$ cat src/rtl/mips_multicycle_ctrl.sv
// Multi-cycle control FSM for a MIPS subset datapath (R-type, lw, sw, beq, addi, j).
// Moore outputs decoded from the current state. Exceptions: the FETCH PC/IR enables
// follow mem_ready, and the BEQ PC enable follows zero. Also keeps a wrapping count of
// retired instructions.
module mips_multicycle_ctrl #(
  parameter int CNT_W   = 32,
  parameter int STATE_W = 4
) (
  input  logic               clk,
  input  logic               rst_n,
  input  logic [5:0]         opcode,
  input  logic               zero,
  input  logic               mem_ready,
  output logic               mem_req,
  output logic               mem_we,
  output logic               iord,
  output logic               ir_write,
  output logic               pc_en,
  output logic [1:0]         pc_src,
  output logic               alu_src_a,
  output logic [1:0]         alu_src_b,
  output logic [1:0]         alu_op,
  output logic               reg_dst,
  output logic               mem_to_reg,
  output logic               reg_write,
  output logic               illegal_op,
  output logic [CNT_W-1:0]   instr_count,
  output logic [STATE_W-1:0] state_o
);

  typedef enum logic [3:0] {
    S_RST    = 4'd0,
    S_FETCH  = 4'd1,
    S_DECODE = 4'd2,
    S_MEMADR = 4'd3,
    S_MEMRD  = 4'd4,
    S_MEMWB  = 4'd5,
    S_MEMWR  = 4'd6,
    S_REX    = 4'd7,
    S_RWB    = 4'd8,
    S_BEQ    = 4'd9,
    S_AEX    = 4'd10,
    S_AWB    = 4'd11,
    S_JMP    = 4'd12
  } state_e;

  localparam logic [5:0] OP_R    = 6'b000000;
  localparam logic [5:0] OP_LW   = 6'b100011;
  localparam logic [5:0] OP_SW   = 6'b101011;
  localparam logic [5:0] OP_BEQ  = 6'b000100;
  localparam logic [5:0] OP_ADDI = 6'b001000;
  localparam logic [5:0] OP_J    = 6'b000010;

  state_e           state_q, state_d;
  logic [CNT_W-1:0] cnt_q, cnt_d;
  logic             retire;

  // State and retired-instruction counter registers.
  always_ff @(posedge clk or negedge rst_n) begin
    if (!rst_n) begin
      state_q <= S_RST;
      cnt_q   <= '0;
    end else begin
      state_q <= state_d;
      cnt_q   <= cnt_d;
    end
  end

  // Next-state, datapath selects and retire strobe.
  always_comb begin
    state_d    = state_q;
    retire     = 1'b0;
    mem_req    = 1'b0;
    mem_we     = 1'b0;
    iord       = 1'b0;
    ir_write   = 1'b0;
    pc_en      = 1'b0;
    pc_src     = 2'd0;
    alu_src_a  = 1'b0;
    alu_src_b  = 2'd0;
    alu_op     = 2'd0;
    reg_dst    = 1'b0;
    mem_to_reg = 1'b0;
    reg_write  = 1'b0;
    illegal_op = 1'b0;
    case (state_q)
      S_RST: state_d = S_FETCH;
      S_FETCH: begin
        // PC+4 computed here; PC and IR load together when the fetch completes.
        mem_req   = 1'b1;
        alu_src_b = 2'd1;
        ir_write  = mem_ready;
        pc_en     = mem_ready;
        if (mem_ready) state_d = S_DECODE;
      end
      S_DECODE: begin
        // Branch target precomputed into ALUOut while the opcode is decoded.
        alu_src_b = 2'd3;
        case (opcode)
          OP_LW, OP_SW: state_d = S_MEMADR;
          OP_R:         state_d = S_REX;
          OP_BEQ:       state_d = S_BEQ;
          OP_ADDI:      state_d = S_AEX;
          OP_J:         state_d = S_JMP;
          default: begin
            illegal_op = 1'b1;
            state_d    = S_FETCH;
          end
        endcase
      end
      S_MEMADR: begin
        alu_src_a = 1'b1;
        alu_src_b = 2'd2;
        state_d   = (opcode == OP_LW) ? S_MEMRD : S_MEMWR;
      end
      S_MEMRD: begin
        mem_req = 1'b1;
        iord    = 1'b1;
        if (mem_ready) state_d = S_MEMWB;
      end
      S_MEMWB: begin
        reg_write  = 1'b1;
        mem_to_reg = 1'b1;
        retire     = 1'b1;
        state_d    = S_FETCH;
      end
      S_MEMWR: begin
        mem_req = 1'b1;
        iord    = 1'b1;
        mem_we  = 1'b1;
        if (mem_ready) begin
          retire  = 1'b1;
          state_d = S_FETCH;
        end
      end
      S_REX: begin
        alu_src_a = 1'b1;
        alu_op    = 2'd2;
        state_d   = S_RWB;
      end
      S_RWB: begin
        reg_write = 1'b1;
        reg_dst   = 1'b1;
        retire    = 1'b1;
        state_d   = S_FETCH;
      end
      S_BEQ: begin
        alu_src_a = 1'b1;
        alu_op    = 2'd1;
        pc_src    = 2'd1;
        pc_en     = zero;
        retire    = 1'b1;
        state_d   = S_FETCH;
      end
      S_AEX: begin
        alu_src_a = 1'b1;
        alu_src_b = 2'd2;
        state_d   = S_AWB;
      end
      S_AWB: begin
        reg_write = 1'b1;
        retire    = 1'b1;
        state_d   = S_FETCH;
      end
      S_JMP: begin
        pc_src  = 2'd2;
        pc_en   = 1'b1;
        retire  = 1'b1;
        state_d = S_FETCH;
      end
      default: state_d = S_RST;
    endcase
  end

  // Counter advances on the edge that leaves a retiring state; wraps naturally.
  always_comb begin
    cnt_d = cnt_q;
    if (retire) cnt_d = cnt_q + CNT_W'(1);
  end

  assign instr_count = cnt_q;
  assign state_o     = STATE_W'(state_q);

endmodule

$ cat config.mk
export PLATFORM = ihp-sg13g2
export DESIGN_NAME = mips_multicycle_ctrl
export DESIGN_NICKNAME = d
export VERILOG_FILES = /design/src/rtl/mips_multicycle_ctrl.sv
export SDC_FILE = /design/constraint.sdc
export NUM_CORES = 1
export LEC_CHECK = 0
export BUFFER_PORTS_ARGS = -buffer_cell sg13g2_buf_2
export CAP_MARGIN = 20
export CORE_MARGIN = 17
export CORE_UTILIZATION = 53
export CTS_BUF_LIST = sg13g2_buf_16
export DETAILED_ROUTE_END_ITERATION = 6
export GPL_TIMING_DRIVEN = 1
export PLACE_DENSITY = 0.84
export SYNTH_ARGS = -nofsm -noshare
export SYNTH_HDL_FRONTEND = slang
export SYNTH_SLANG_ARGS = --single-unit
$ cat constraint.sdc
create_clock -name clk -period 1.51 [get_ports clk]
set_input_delay 0 -clock clk [delete_from_list [all_inputs] [get_ports clk]]
set_output_delay 0 -clock clk [all_outputs]
set_load 0.02 [all_outputs]
==> results of run 1 <==
power by group:
part           switching (mW)  total [mW]  internal [mW]
clock                   0.315        1.19          0.871
combinational           0.455       0.762          0.307
sequential             0.0756        1.51           1.43
total                   0.846        3.46           2.61
worst max-delay path, delay by kind of cell (launching register included):
family                    cells  cell delay (ps)
and+or+nand+nor               3              490
buffers and inverters         2              270
DFF                           1              230
xor gates and xnor gates      1              120
AOI/OAI and AO/OA             1              110
worst min path at each step:
stage                            endpoint  depth (start not counted)  slack, ps
after floorplan            instr_count[0]                          0        100
after global placement    instr_count[25]                          1        250
after detailed placement  instr_count[25]                          1        250
after CTS                 instr_count[25]                          1         80
after global routing      instr_count[24]                          1         70
final                     instr_count[25]                          1         80
kinds of logic after synthesis:
| kind of cell | Yosys count | share of synthesized area [%] |
|---|---|---|
| buf+inv | 18 | 6.38 |
| xor+xnor | 34 | 13.3 |
| flops | 36 | 47.4 |
| compound gates | 24 | 6.09 |
| simple gates | 105 | 26.9 |
cell type report:
cell class	count	area share [%]
clock buffer	9	8.78
timing repair buffer	82	15.2
multi-input combinational	163	37.0
inverter	5	0.585
clock inverter	4	0.468
sequential	36	37.9
stage by stage:
| step | util (%) | instance area [µm²] | instances |
|---|---|---|---|
| 2_1_floorplan | - | 3720 | 217 |
| 3_3_place_gp | 63.7 | 4220 | 286 |
| 3_5_place_dp | 63.7 | 4220 | 286 |
| 4_1_cts | 70.2 | 4650 | 299 |
| 5_1_grt | 70.2 | 4650 | 299 |
| 6_report | 70.2 | 4650 | 299 |
layout by cell type, fill, tap and decap left out, types with 9 or more instances in the layout:
| cell | synthesis | final |
|---|---|---|
| nand3_1 | 14 | 14 |
| dfrbpq_1 | 36 | 36 |
| nand4_1 | 15 | 15 |
| buf_1 | 4 | 19 |
| xnor2_1 | 29 | 29 |
| o21ai_1 | 13 | 13 |
| inv_1 | 5 | 9 |
| buf_2 | 3 | 63 |
| buf_16 | 1 | 9 |
| and2_1 | 13 | 13 |
| nor2_1 | 15 | 15 |
| nand2_1 | 10 | 10 |
sequential cells by signal, indices dropped and copies added (netlist names):
| signal | flops |
|---|---|
| instr_count | 32 |
| state_o | 4 |
layer usage:
layer / wire length, µm / share of wire (%)
Metal5: 0 / 0
Metal4: 28 / 0.41
Metal2: 4090 / 59
Metal3: 2780 / 40
cells in the mapped netlist, drive strengths merged:
| cell | count | area (µm²) |
|---|---|---|
| dfrbpq | 36 | 1760 |
| a21oi | 7 | 63.5 |
| or2 | 5 | 45.4 |
| inv | 5 | 27.2 |
| and3 | 4 | 50.8 |
| nand2b | 8 | 78.0 |
| xor2 | 5 | 72.6 |
| nand2 | 10 | 72.6 |
| nor4 | 2 | 21.8 |
| nor2b | 3 | 27.2 |
| xnor2 | 29 | 421 |
| buf | 13 | 210 |
| nand4 | 15 | 163 |
| and2 | 13 | 118 |
| o21ai | 13 | 118 |
| a22oi | 3 | 32.5 |
| nor3 | 7 | 63.5 |
| nand3b | 2 | 25.4 |
| and4 | 6 | 87.1 |
| nand3 | 14 | 127 |
| or3 | 1 | 12.7 |
| a21o | 1 | 12.7 |
| nor2 | 15 | 109 |
==> flow_summary_export.csv, run 1 <==
group,metric,value,unit
run_status,status,"completed",
sta,min_period,1340,ps
die,core,0.00663,mm²
sta,worst_slack,172,ps
sta,worstMarginPinSlew,275,ps
clock_tree,cts_hold_buffers,0,
grt,use_metal3,10.4,%
critical_path,rr_startpoint,"instr_count[1]",
layout,seq_area,0.00176,mm²
critical_path,setup.worst_path.end_class,"register",
sta,drv_fanout,0,
critical_path,path_cells,"and4_1 > nand4_1 > o21ai_1 > buf_2 > buf_2 > nand4_1 > xnor2_1",
critical_path,worstRegToRegCells,7,
sta,hold_ws,75.1,ps
layout,fin_nets,307,
critical_path,arrival,1380,ps
die,num_rows,21,
route,initialDrtViolationCount,77,
die,initial_core_util,56.2,%
place,place.gp.congestion,0.498,
sta,fin_crit_sh,88.6,%
route,via_per_inst,5.72,
min_path,hold_class,"input port to asynchronous set/reset pin",
flow_run,cap_violations,0,
sta,drv_slew,0,
power,peakVddDrop,6.88,mV
critical_path,r2r_end,"instr_count[13]",
clock_tree,clock_sinks,36,
critical_path,worstPathRequired,1550,ps
logic_synthesis,synth.avg_cell_area,17.2,µm²
die,io_pins,62,
critical_path,crit_end,"instr_count[13]",
power,power-per-cell-area,743,mW/mm²
power,leakage,155,nW
grt,grt_first_pass_wirelength,11200,µm
layout,multiInputGateArea,0.00172,mm²
clock_tree,cts.clk_slew.worst_paths,20,ps
grt,grt_max_degree,9,
critical_path,cpPeakStageDelay,230,ps
die,die_h,118,µm
layout,drive_gt1_share,24.4,%
sta,fin_worst_skew,9.46,ps
logic_synthesis,yosysSeqAreaShare,47.4,%
clock_tree,cts_setup_buffers,0,
critical_path,crit_start,"instr_count[1]",
clock_tree,numCtsBuffers,9,
logic_synthesis,syn_area,0.00372,mm²
sta,rsz0062_at_grt,"no",
route,vias,1709,
logic_synthesis,synth.distinct_cells,28,
logic_synthesis,syn_nets,227,
sta,fin_tns_setup,0,ps
logic_synthesis,yosys_warnings,1,
layout,fill_cells,330,
power,power,3.46,mW
critical_path,r2r_slack,170,ps
route,wl_per_cell,23.1,µm
clock_tree,clock_latency,160,ps
sta,fmax,747,MHz
clock_tree,cts_tree,"built",
clock_tree,cts_buffer_depth,2,
clock_tree,htree_levels,3,
grt,grt_overflow,0,
grt,first_global_vias,1783,
logic_synthesis,synthCells,217,
place,dp_hpwl,5480,µm
die,taps,0,
sta,hold_viol,0,
layout,area_growth,25.0,%
layout,diodes,0,
place,placement.io_buffers,61,
die,chipWidth,118,µm
critical_path,critical_path_class,"register to register",
critical_path,cp-start-kind,"register",
route,remaining_drc_errors,0,
place,pre_cts_ws,181,ps
clock_tree,cts_resized,0,
grt,antenna_found_initial,0,
die,dieArea,0.0139,mm²
grt,gr-usage-metal4,0,%
route,dr.pass1.iters,4,
clock_tree,clock-root-buffer,"buf_16",
critical_path,cp_slowest_cell,"dfrbpq_1",
sta,max_slew_margin,89.0,%
critical_path,worstPathMaxFanout,7,
grt,grt_use_total,7.18,%
route,ant_nets,0,
grt,grt-busiest-layer,"Metal2",
logic_synthesis,ys_ff_latch,36,
sta,setup_viol,0,
grt,globalRoutemetal2Util,19.5,%
route,wl,6890,µm
No activity file was read; power rests on OpenSTA's default activity.
==> inputs of run 2 (changes only) <==
- REMOVE_ABC_BUFFERS: unset -> 1
==> flow_summary_export.csv, run 2 (synthesis gave the netlist of run 1 again) <==
group,metric,value,unit
critical_path,cp_slowest_cell,"dfrbpq_1",
critical_path,worstPathRequired,1540,ps
clock_tree,htree_levels,3,
die,core,0.00663,mm²
place,placed_area,0.00419,mm²
sta,max_slew_margin,88.5,%
place,place.gp.congestion,0.521,
place,pre_cts_ws,159,ps
route,initialDrtViolationCount,61,
grt,grt_overflow,0,
clock_tree,clock-root-buffer,"buf_16",
layout,fill_cells,289,
grt,grt_first_pass_wirelength,11200,µm
route,dr.pass1.iters,4,
grt,grt_max_degree,9,
power,leakage,162,nW
critical_path,cp-start-kind,"register",
layout,fin_nets,303,
critical_path,path_cells,"nand2b_1 > nand2b_1 > o21ai_1 > buf_1 > nand4_1 > xnor2_1",
route,ant_nets,0,
layout,largest_reg_flops,32,
critical_path,worstPathMaxFanout,8,
sta,min_period,1380,ps
sta,fin_worst_skew,2.86,ps
flow_run,cap_violations,0,
route,remaining_drc_errors,0,
sta,hold_viol,0,
sta,drv_fanout,0,
layout,final_cells,295,
power,peakVddDrop,6.18,mV
critical_path,path_common_cell,"nand2b_1",
layout,final_common_cell,"buf_2",
critical_path,r2r_slack,130,ps
clock_tree,cts.clk_slew.worst_paths,20,ps
layout,mostFrequentLayoutCells,"buf_2 (61), dfrbpq_1 (36), xnor2_1 (29)",
route,via_per_inst,5.91,
route,vias,1743,
route,routed.top_layer,"Metal4",
layout,area_growth,24.3,%
die,num_rows,21,
route,wl,6920,µm
layout,diodes,0,
place,placement.io_buffers,61,
clock_tree,cts_hold_buffers,0,
die,io_pins,62,
clock_tree,cts_setup_buffers,0,
route,wl_metal3,2790,µm
place,dp_hpwl,5460,µm
clock_tree,numCtsBuffers,9,
sta,worstMarginPinSlew,288,ps
die,chipWidth,118,µm
layout,fin_area,0.00463,mm²
route,route.metal4.wl,73,µm
route,wl_per_cell,23.5,µm
grt,first_global_vias,1746,
place,placed_cells,282,
sta,setup_viol,0,
sta,drv_slew,0,
sta,rsz0062_at_grt,"no",
layout,drive_gt1_share,24.4,%
clock_tree,cts_buffer_depth,2,
die,die_h,118,µm
die,initial_core_util,56.2,%
clock_tree,clock_sinks,36,
grt,antenna_found_initial,0,
grt,grt_use_total,7.13,%
clock_tree,cts_tree,"built",
critical_path,cpPeakStageDelay,240,ps
critical_path,crit_buf_inv,1,
critical_path,arrival,1410,ps
die,taps,0,
power,power-per-cell-area,744,mW/mm²
layout,multiInputGateArea,0.00173,mm²
critical_path,setup.worst_path.end_class,"register",
critical_path,cp_top_family,"simple AND/OR/NAND/NOR gates",
layout,seq_area,0.00176,mm²
critical_path,critical_path_class,"register to register",
route,wl_metal2,4060,µm
clock_tree,clock_latency,160,ps
sta,fmax,725,MHz
sta,fin_crit_sh,91.3,%
sta,worst_slack,131,ps
die,dieArea,0.0139,mm²
min_path,hold_class,"input port to asynchronous set/reset pin",
layout,final_util,69.8,%
run_status,status,"completed",
run 2: path summary, 6_finish.rpt:
check / from / to / depth (start not counted)
max: state_o[2] / instr_count[26] / 6
max in group asynchronous: rst_n / state_o[3] / 3
min reg2reg: instr_count[31] / instr_count[31] / 1
max reg2reg: state_o[2] / instr_count[26] / 6
min in group clk: opcode[4] / state_o[3] / 4
min: rst_n / instr_count[20] / 1
run 2: final cells by class:
type	instances	share of cell area [%]
clock inverters	4	0.471
inverters	5	0.588
flip-flops and latches	36	38.1
multi-input cells	163	37.4
repair buffers	78	14.6
clock buffers	9	8.82
run 2: through the flow:
stage / TNS (ps) / hold slack, ps / total power [mW]
detailed placement: 0 / 245 / 2.27
finish: 0 / 76.5 / 3.44
floorplan: -3440 / 97.0 / 1.97
CTS: 0 / 74.9 / 3.46
global route: 0 / 81.2 / 3.58
global placement: 0 / 250 / 2.26
run 2: per-layer routing:
metal	vias up	track usage [%]
Metal1	931	-
Metal5	-	0
Metal3	20	9.97
Metal2	792	19.8
Metal4	0	0
run 2: timing repair:
action	in CTS	in global routing
hold endpoints to repair	0	0
gates resized for setup	0	1
setup endpoints to repair	0	2
run 2: where the power goes:
group          internal [mW]  switching, mW  total [mW]
clock network          0.871          0.315        1.19
logic                  0.304          0.437       0.740
registers               1.43         0.0822        1.51
total                   2.61          0.834        3.44
==> inputs of run 3 (changes only) <==
- BUFFER_PORTS_ARGS: -buffer_cell sg13g2_buf_2 -> unset
- CORE_UTILIZATION: 53 -> 55
- DONT_BUFFER_PORTS: unset -> 1
- PLACE_DENSITY: 0.84 -> 0.76
==> flow_summary_export.csv, run 3 (synthesis gave the netlist of run 1 again) <==
group,metric,value,unit
layout,largest_reg_flops,32,
route,vias,1619,
sta,hold_viol,0,
place,place.gp.congestion,0.516,
route,route.metal4.wl,131,µm
grt,grt_overflow,0,
critical_path,crit_buf_inv,0,
die,core,0.00648,mm²
clock_tree,numCtsBuffers,9,
route,dr.pass1.iters,4,
critical_path,setup.worst_path.end_class,"register",
sta,fin_tns_setup,0,ps
power,p_sw,0.829,mW
critical_path,path_common_cell,"and4_1",
critical_path,cpPeakStageDelay,270,ps
sta,rsz0062_at_grt,"no",
clock_tree,cts_tree,"built",
route,wl,6730,µm
sta,fin_crit_sh,86.5,%
grt,grt_use_total,6.90,%
sta,min_period,1310,ps
critical_path,worstPathMaxFanout,6,
route,remaining_drc_errors,0,
place,dp_hpwl,5080,µm
critical_path,cp_slowest_cell,"dfrbpq_1",
layout,mostFrequentLayoutCells,"buf_1 (41), dfrbpq_1 (36), xnor2_1 (29)",
power,power-per-cell-area,781,mW/mm²
critical_path,r2r_slack,200,ps
layout,final_common_cell,"buf_1",
power,peakVddDrop,4.40,mV
clock_tree,clock_sinks,36,
sta,max_slew_margin,87.6,%
clock_tree,cts.clk_slew.worst_paths,20,ps
layout,area_growth,15.4,%
layout,diodes,0,
power,leakage,166,nW
sta,worst_slack,204,ps
power,combPwrFrac,20.3,%
clock_tree,clock_latency,160,ps
critical_path,cp_top_family,"simple AND/OR/NAND/NOR gates",
critical_path,crit_start,"instr_count[18]",
clock_tree,htree_levels,3,
die,num_rows,21,
sta,drv_fanout,0,
route,wl_metal3,2930,µm
sta,drv_slew,0,
power,p_clk_share,35.8,%
clock_tree,clock-root-buffer,"buf_16",
layout,fin_area,0.00430,mm²
sta,worstMarginPinSlew,312,ps
sta,fmax,766,MHz
critical_path,r2r_end,"instr_count[28]",
die,taps,0,
critical_path,worstSetupPathDepth,5,
die,die_h,116,µm
grt,grt_first_pass_wirelength,10400,µm
critical_path,arrival,1340,ps
route,ant_nets,0,
power,p_int,2.53,mW
critical_path,cp-start-kind,"register",
grt,antenna_found_initial,0,
route,wl_per_cell,25.7,µm
route,initialDrtViolationCount,48,
min_path,hold_class,"input port to register",
die,dieArea,0.0135,mm²
route,wl_metal2,3660,µm
die,chipWidth,116,µm
die,initial_core_util,57.5,%
layout,fin_nets,270,
power,switching_share,24.7,%
grt,grt_max_degree,37,
sta,fin_worst_skew,2.44,ps
flow_run,cap_violations,0,
critical_path,rr_startpoint,"instr_count[18]",
critical_path,worstRegToRegCells,5,
clock_tree,cts_buffer_depth,2,
critical_path,critical_path_class,"register to register",
critical_path,crit_end,"instr_count[28]",
route,via_per_inst,6.18,
place,placed_area,0.00378,mm²
grt,first_global_vias,1571,
power,seq_power_share,43.9,%
critical_path,worstPathRequired,1540,ps
layout,fill_cells,303,
sta,setup_viol,0,
layout,drive_gt1_share,4.96,%
place,placement.io_buffers,0,
run_status,status,"completed",
die,io_pins,62,
critical_path,path_cells,"and4_1 > and4_1 > and3_1 > nand4_1 > xnor2_1",
place,pre_cts_ws,94.3,ps
-- run 3: stage by stage --
step | total power [mW] | hold slack [ps] | utilization [%] | cells
6_report | 3.36 | 54.4 | 66.4 | 262
3_5_place_dp | 2.15 | 111 | 58.4 | 239
2_1_floorplan | 1.97 | 97.0 | - | 204
3_3_place_gp | 2.14 | 111 | 58.4 | 239
4_1_cts | 3.37 | 45.2 | 65.3 | 253
5_1_grt | 3.49 | 72.8 | 66.4 | 262
-- run 3: how the worst min path moves through the flow --
stage / depth (start not counted) / to / slack [ps] / start
after floorplan: 0 / instr_count[0] / 100 / rst_n
after global placement: 0 / instr_count[17] / 110 / rst_n
after detailed placement: 0 / instr_count[16] / 110 / rst_n
after CTS: 3 / state_o[3] / 50 / opcode[4]
after global routing: 3 / state_o[3] / 70 / opcode[4]
final: 3 / state_o[3] / 50 / opcode[4]
-- run 3: worst register-to-register path: stages (launching register included) --
cell	delay [ps]
dfrbpq_1	270
and4_1	240
and4_1	260
and3_1	170
nand4_1	130
xnor2_1	120
-- run 3: what timing repair did --
item	in CTS	in global routing
setup buffers	0	4
hold buffers	1	0
endpoints found under the hold margin	36	0
gates resized for setup	0	0
setup endpoints to repair	0	5
-- run 3: cell type report --
class	count	area, µm²	share of cell area (%)
Sequential cell	36	1760	41.0
Timing Repair Buffer	45	356	8.27
Multi-Input combinational cell	163	1720	40.1
Clock inverter	4	21.8	0.507
Clock buffer	9	408	9.50
Inverter	5	27.2	0.633
-- run 3: routing by layer --
metal / track usage, % / up-vias / part of all wire [%]
Metal1: - / 863 / -
Metal2: 19.0 / 732 / 54
Metal3: 9.86 / 22 / 44
Metal4: 0 / 2 / 1.9
Metal5: 0 / - / 0.10
-- run 3: power by group through the flow --
stage	clock network (mW)	logic, mW	registers [mW]
floorplan	0	0.374	1.59
global placement	0	0.667	1.48
detailed placement	0	0.669	1.48
finish	1.20	0.682	1.47
global route	1.24	0.763	1.48
CTS	1.20	0.687	1.47
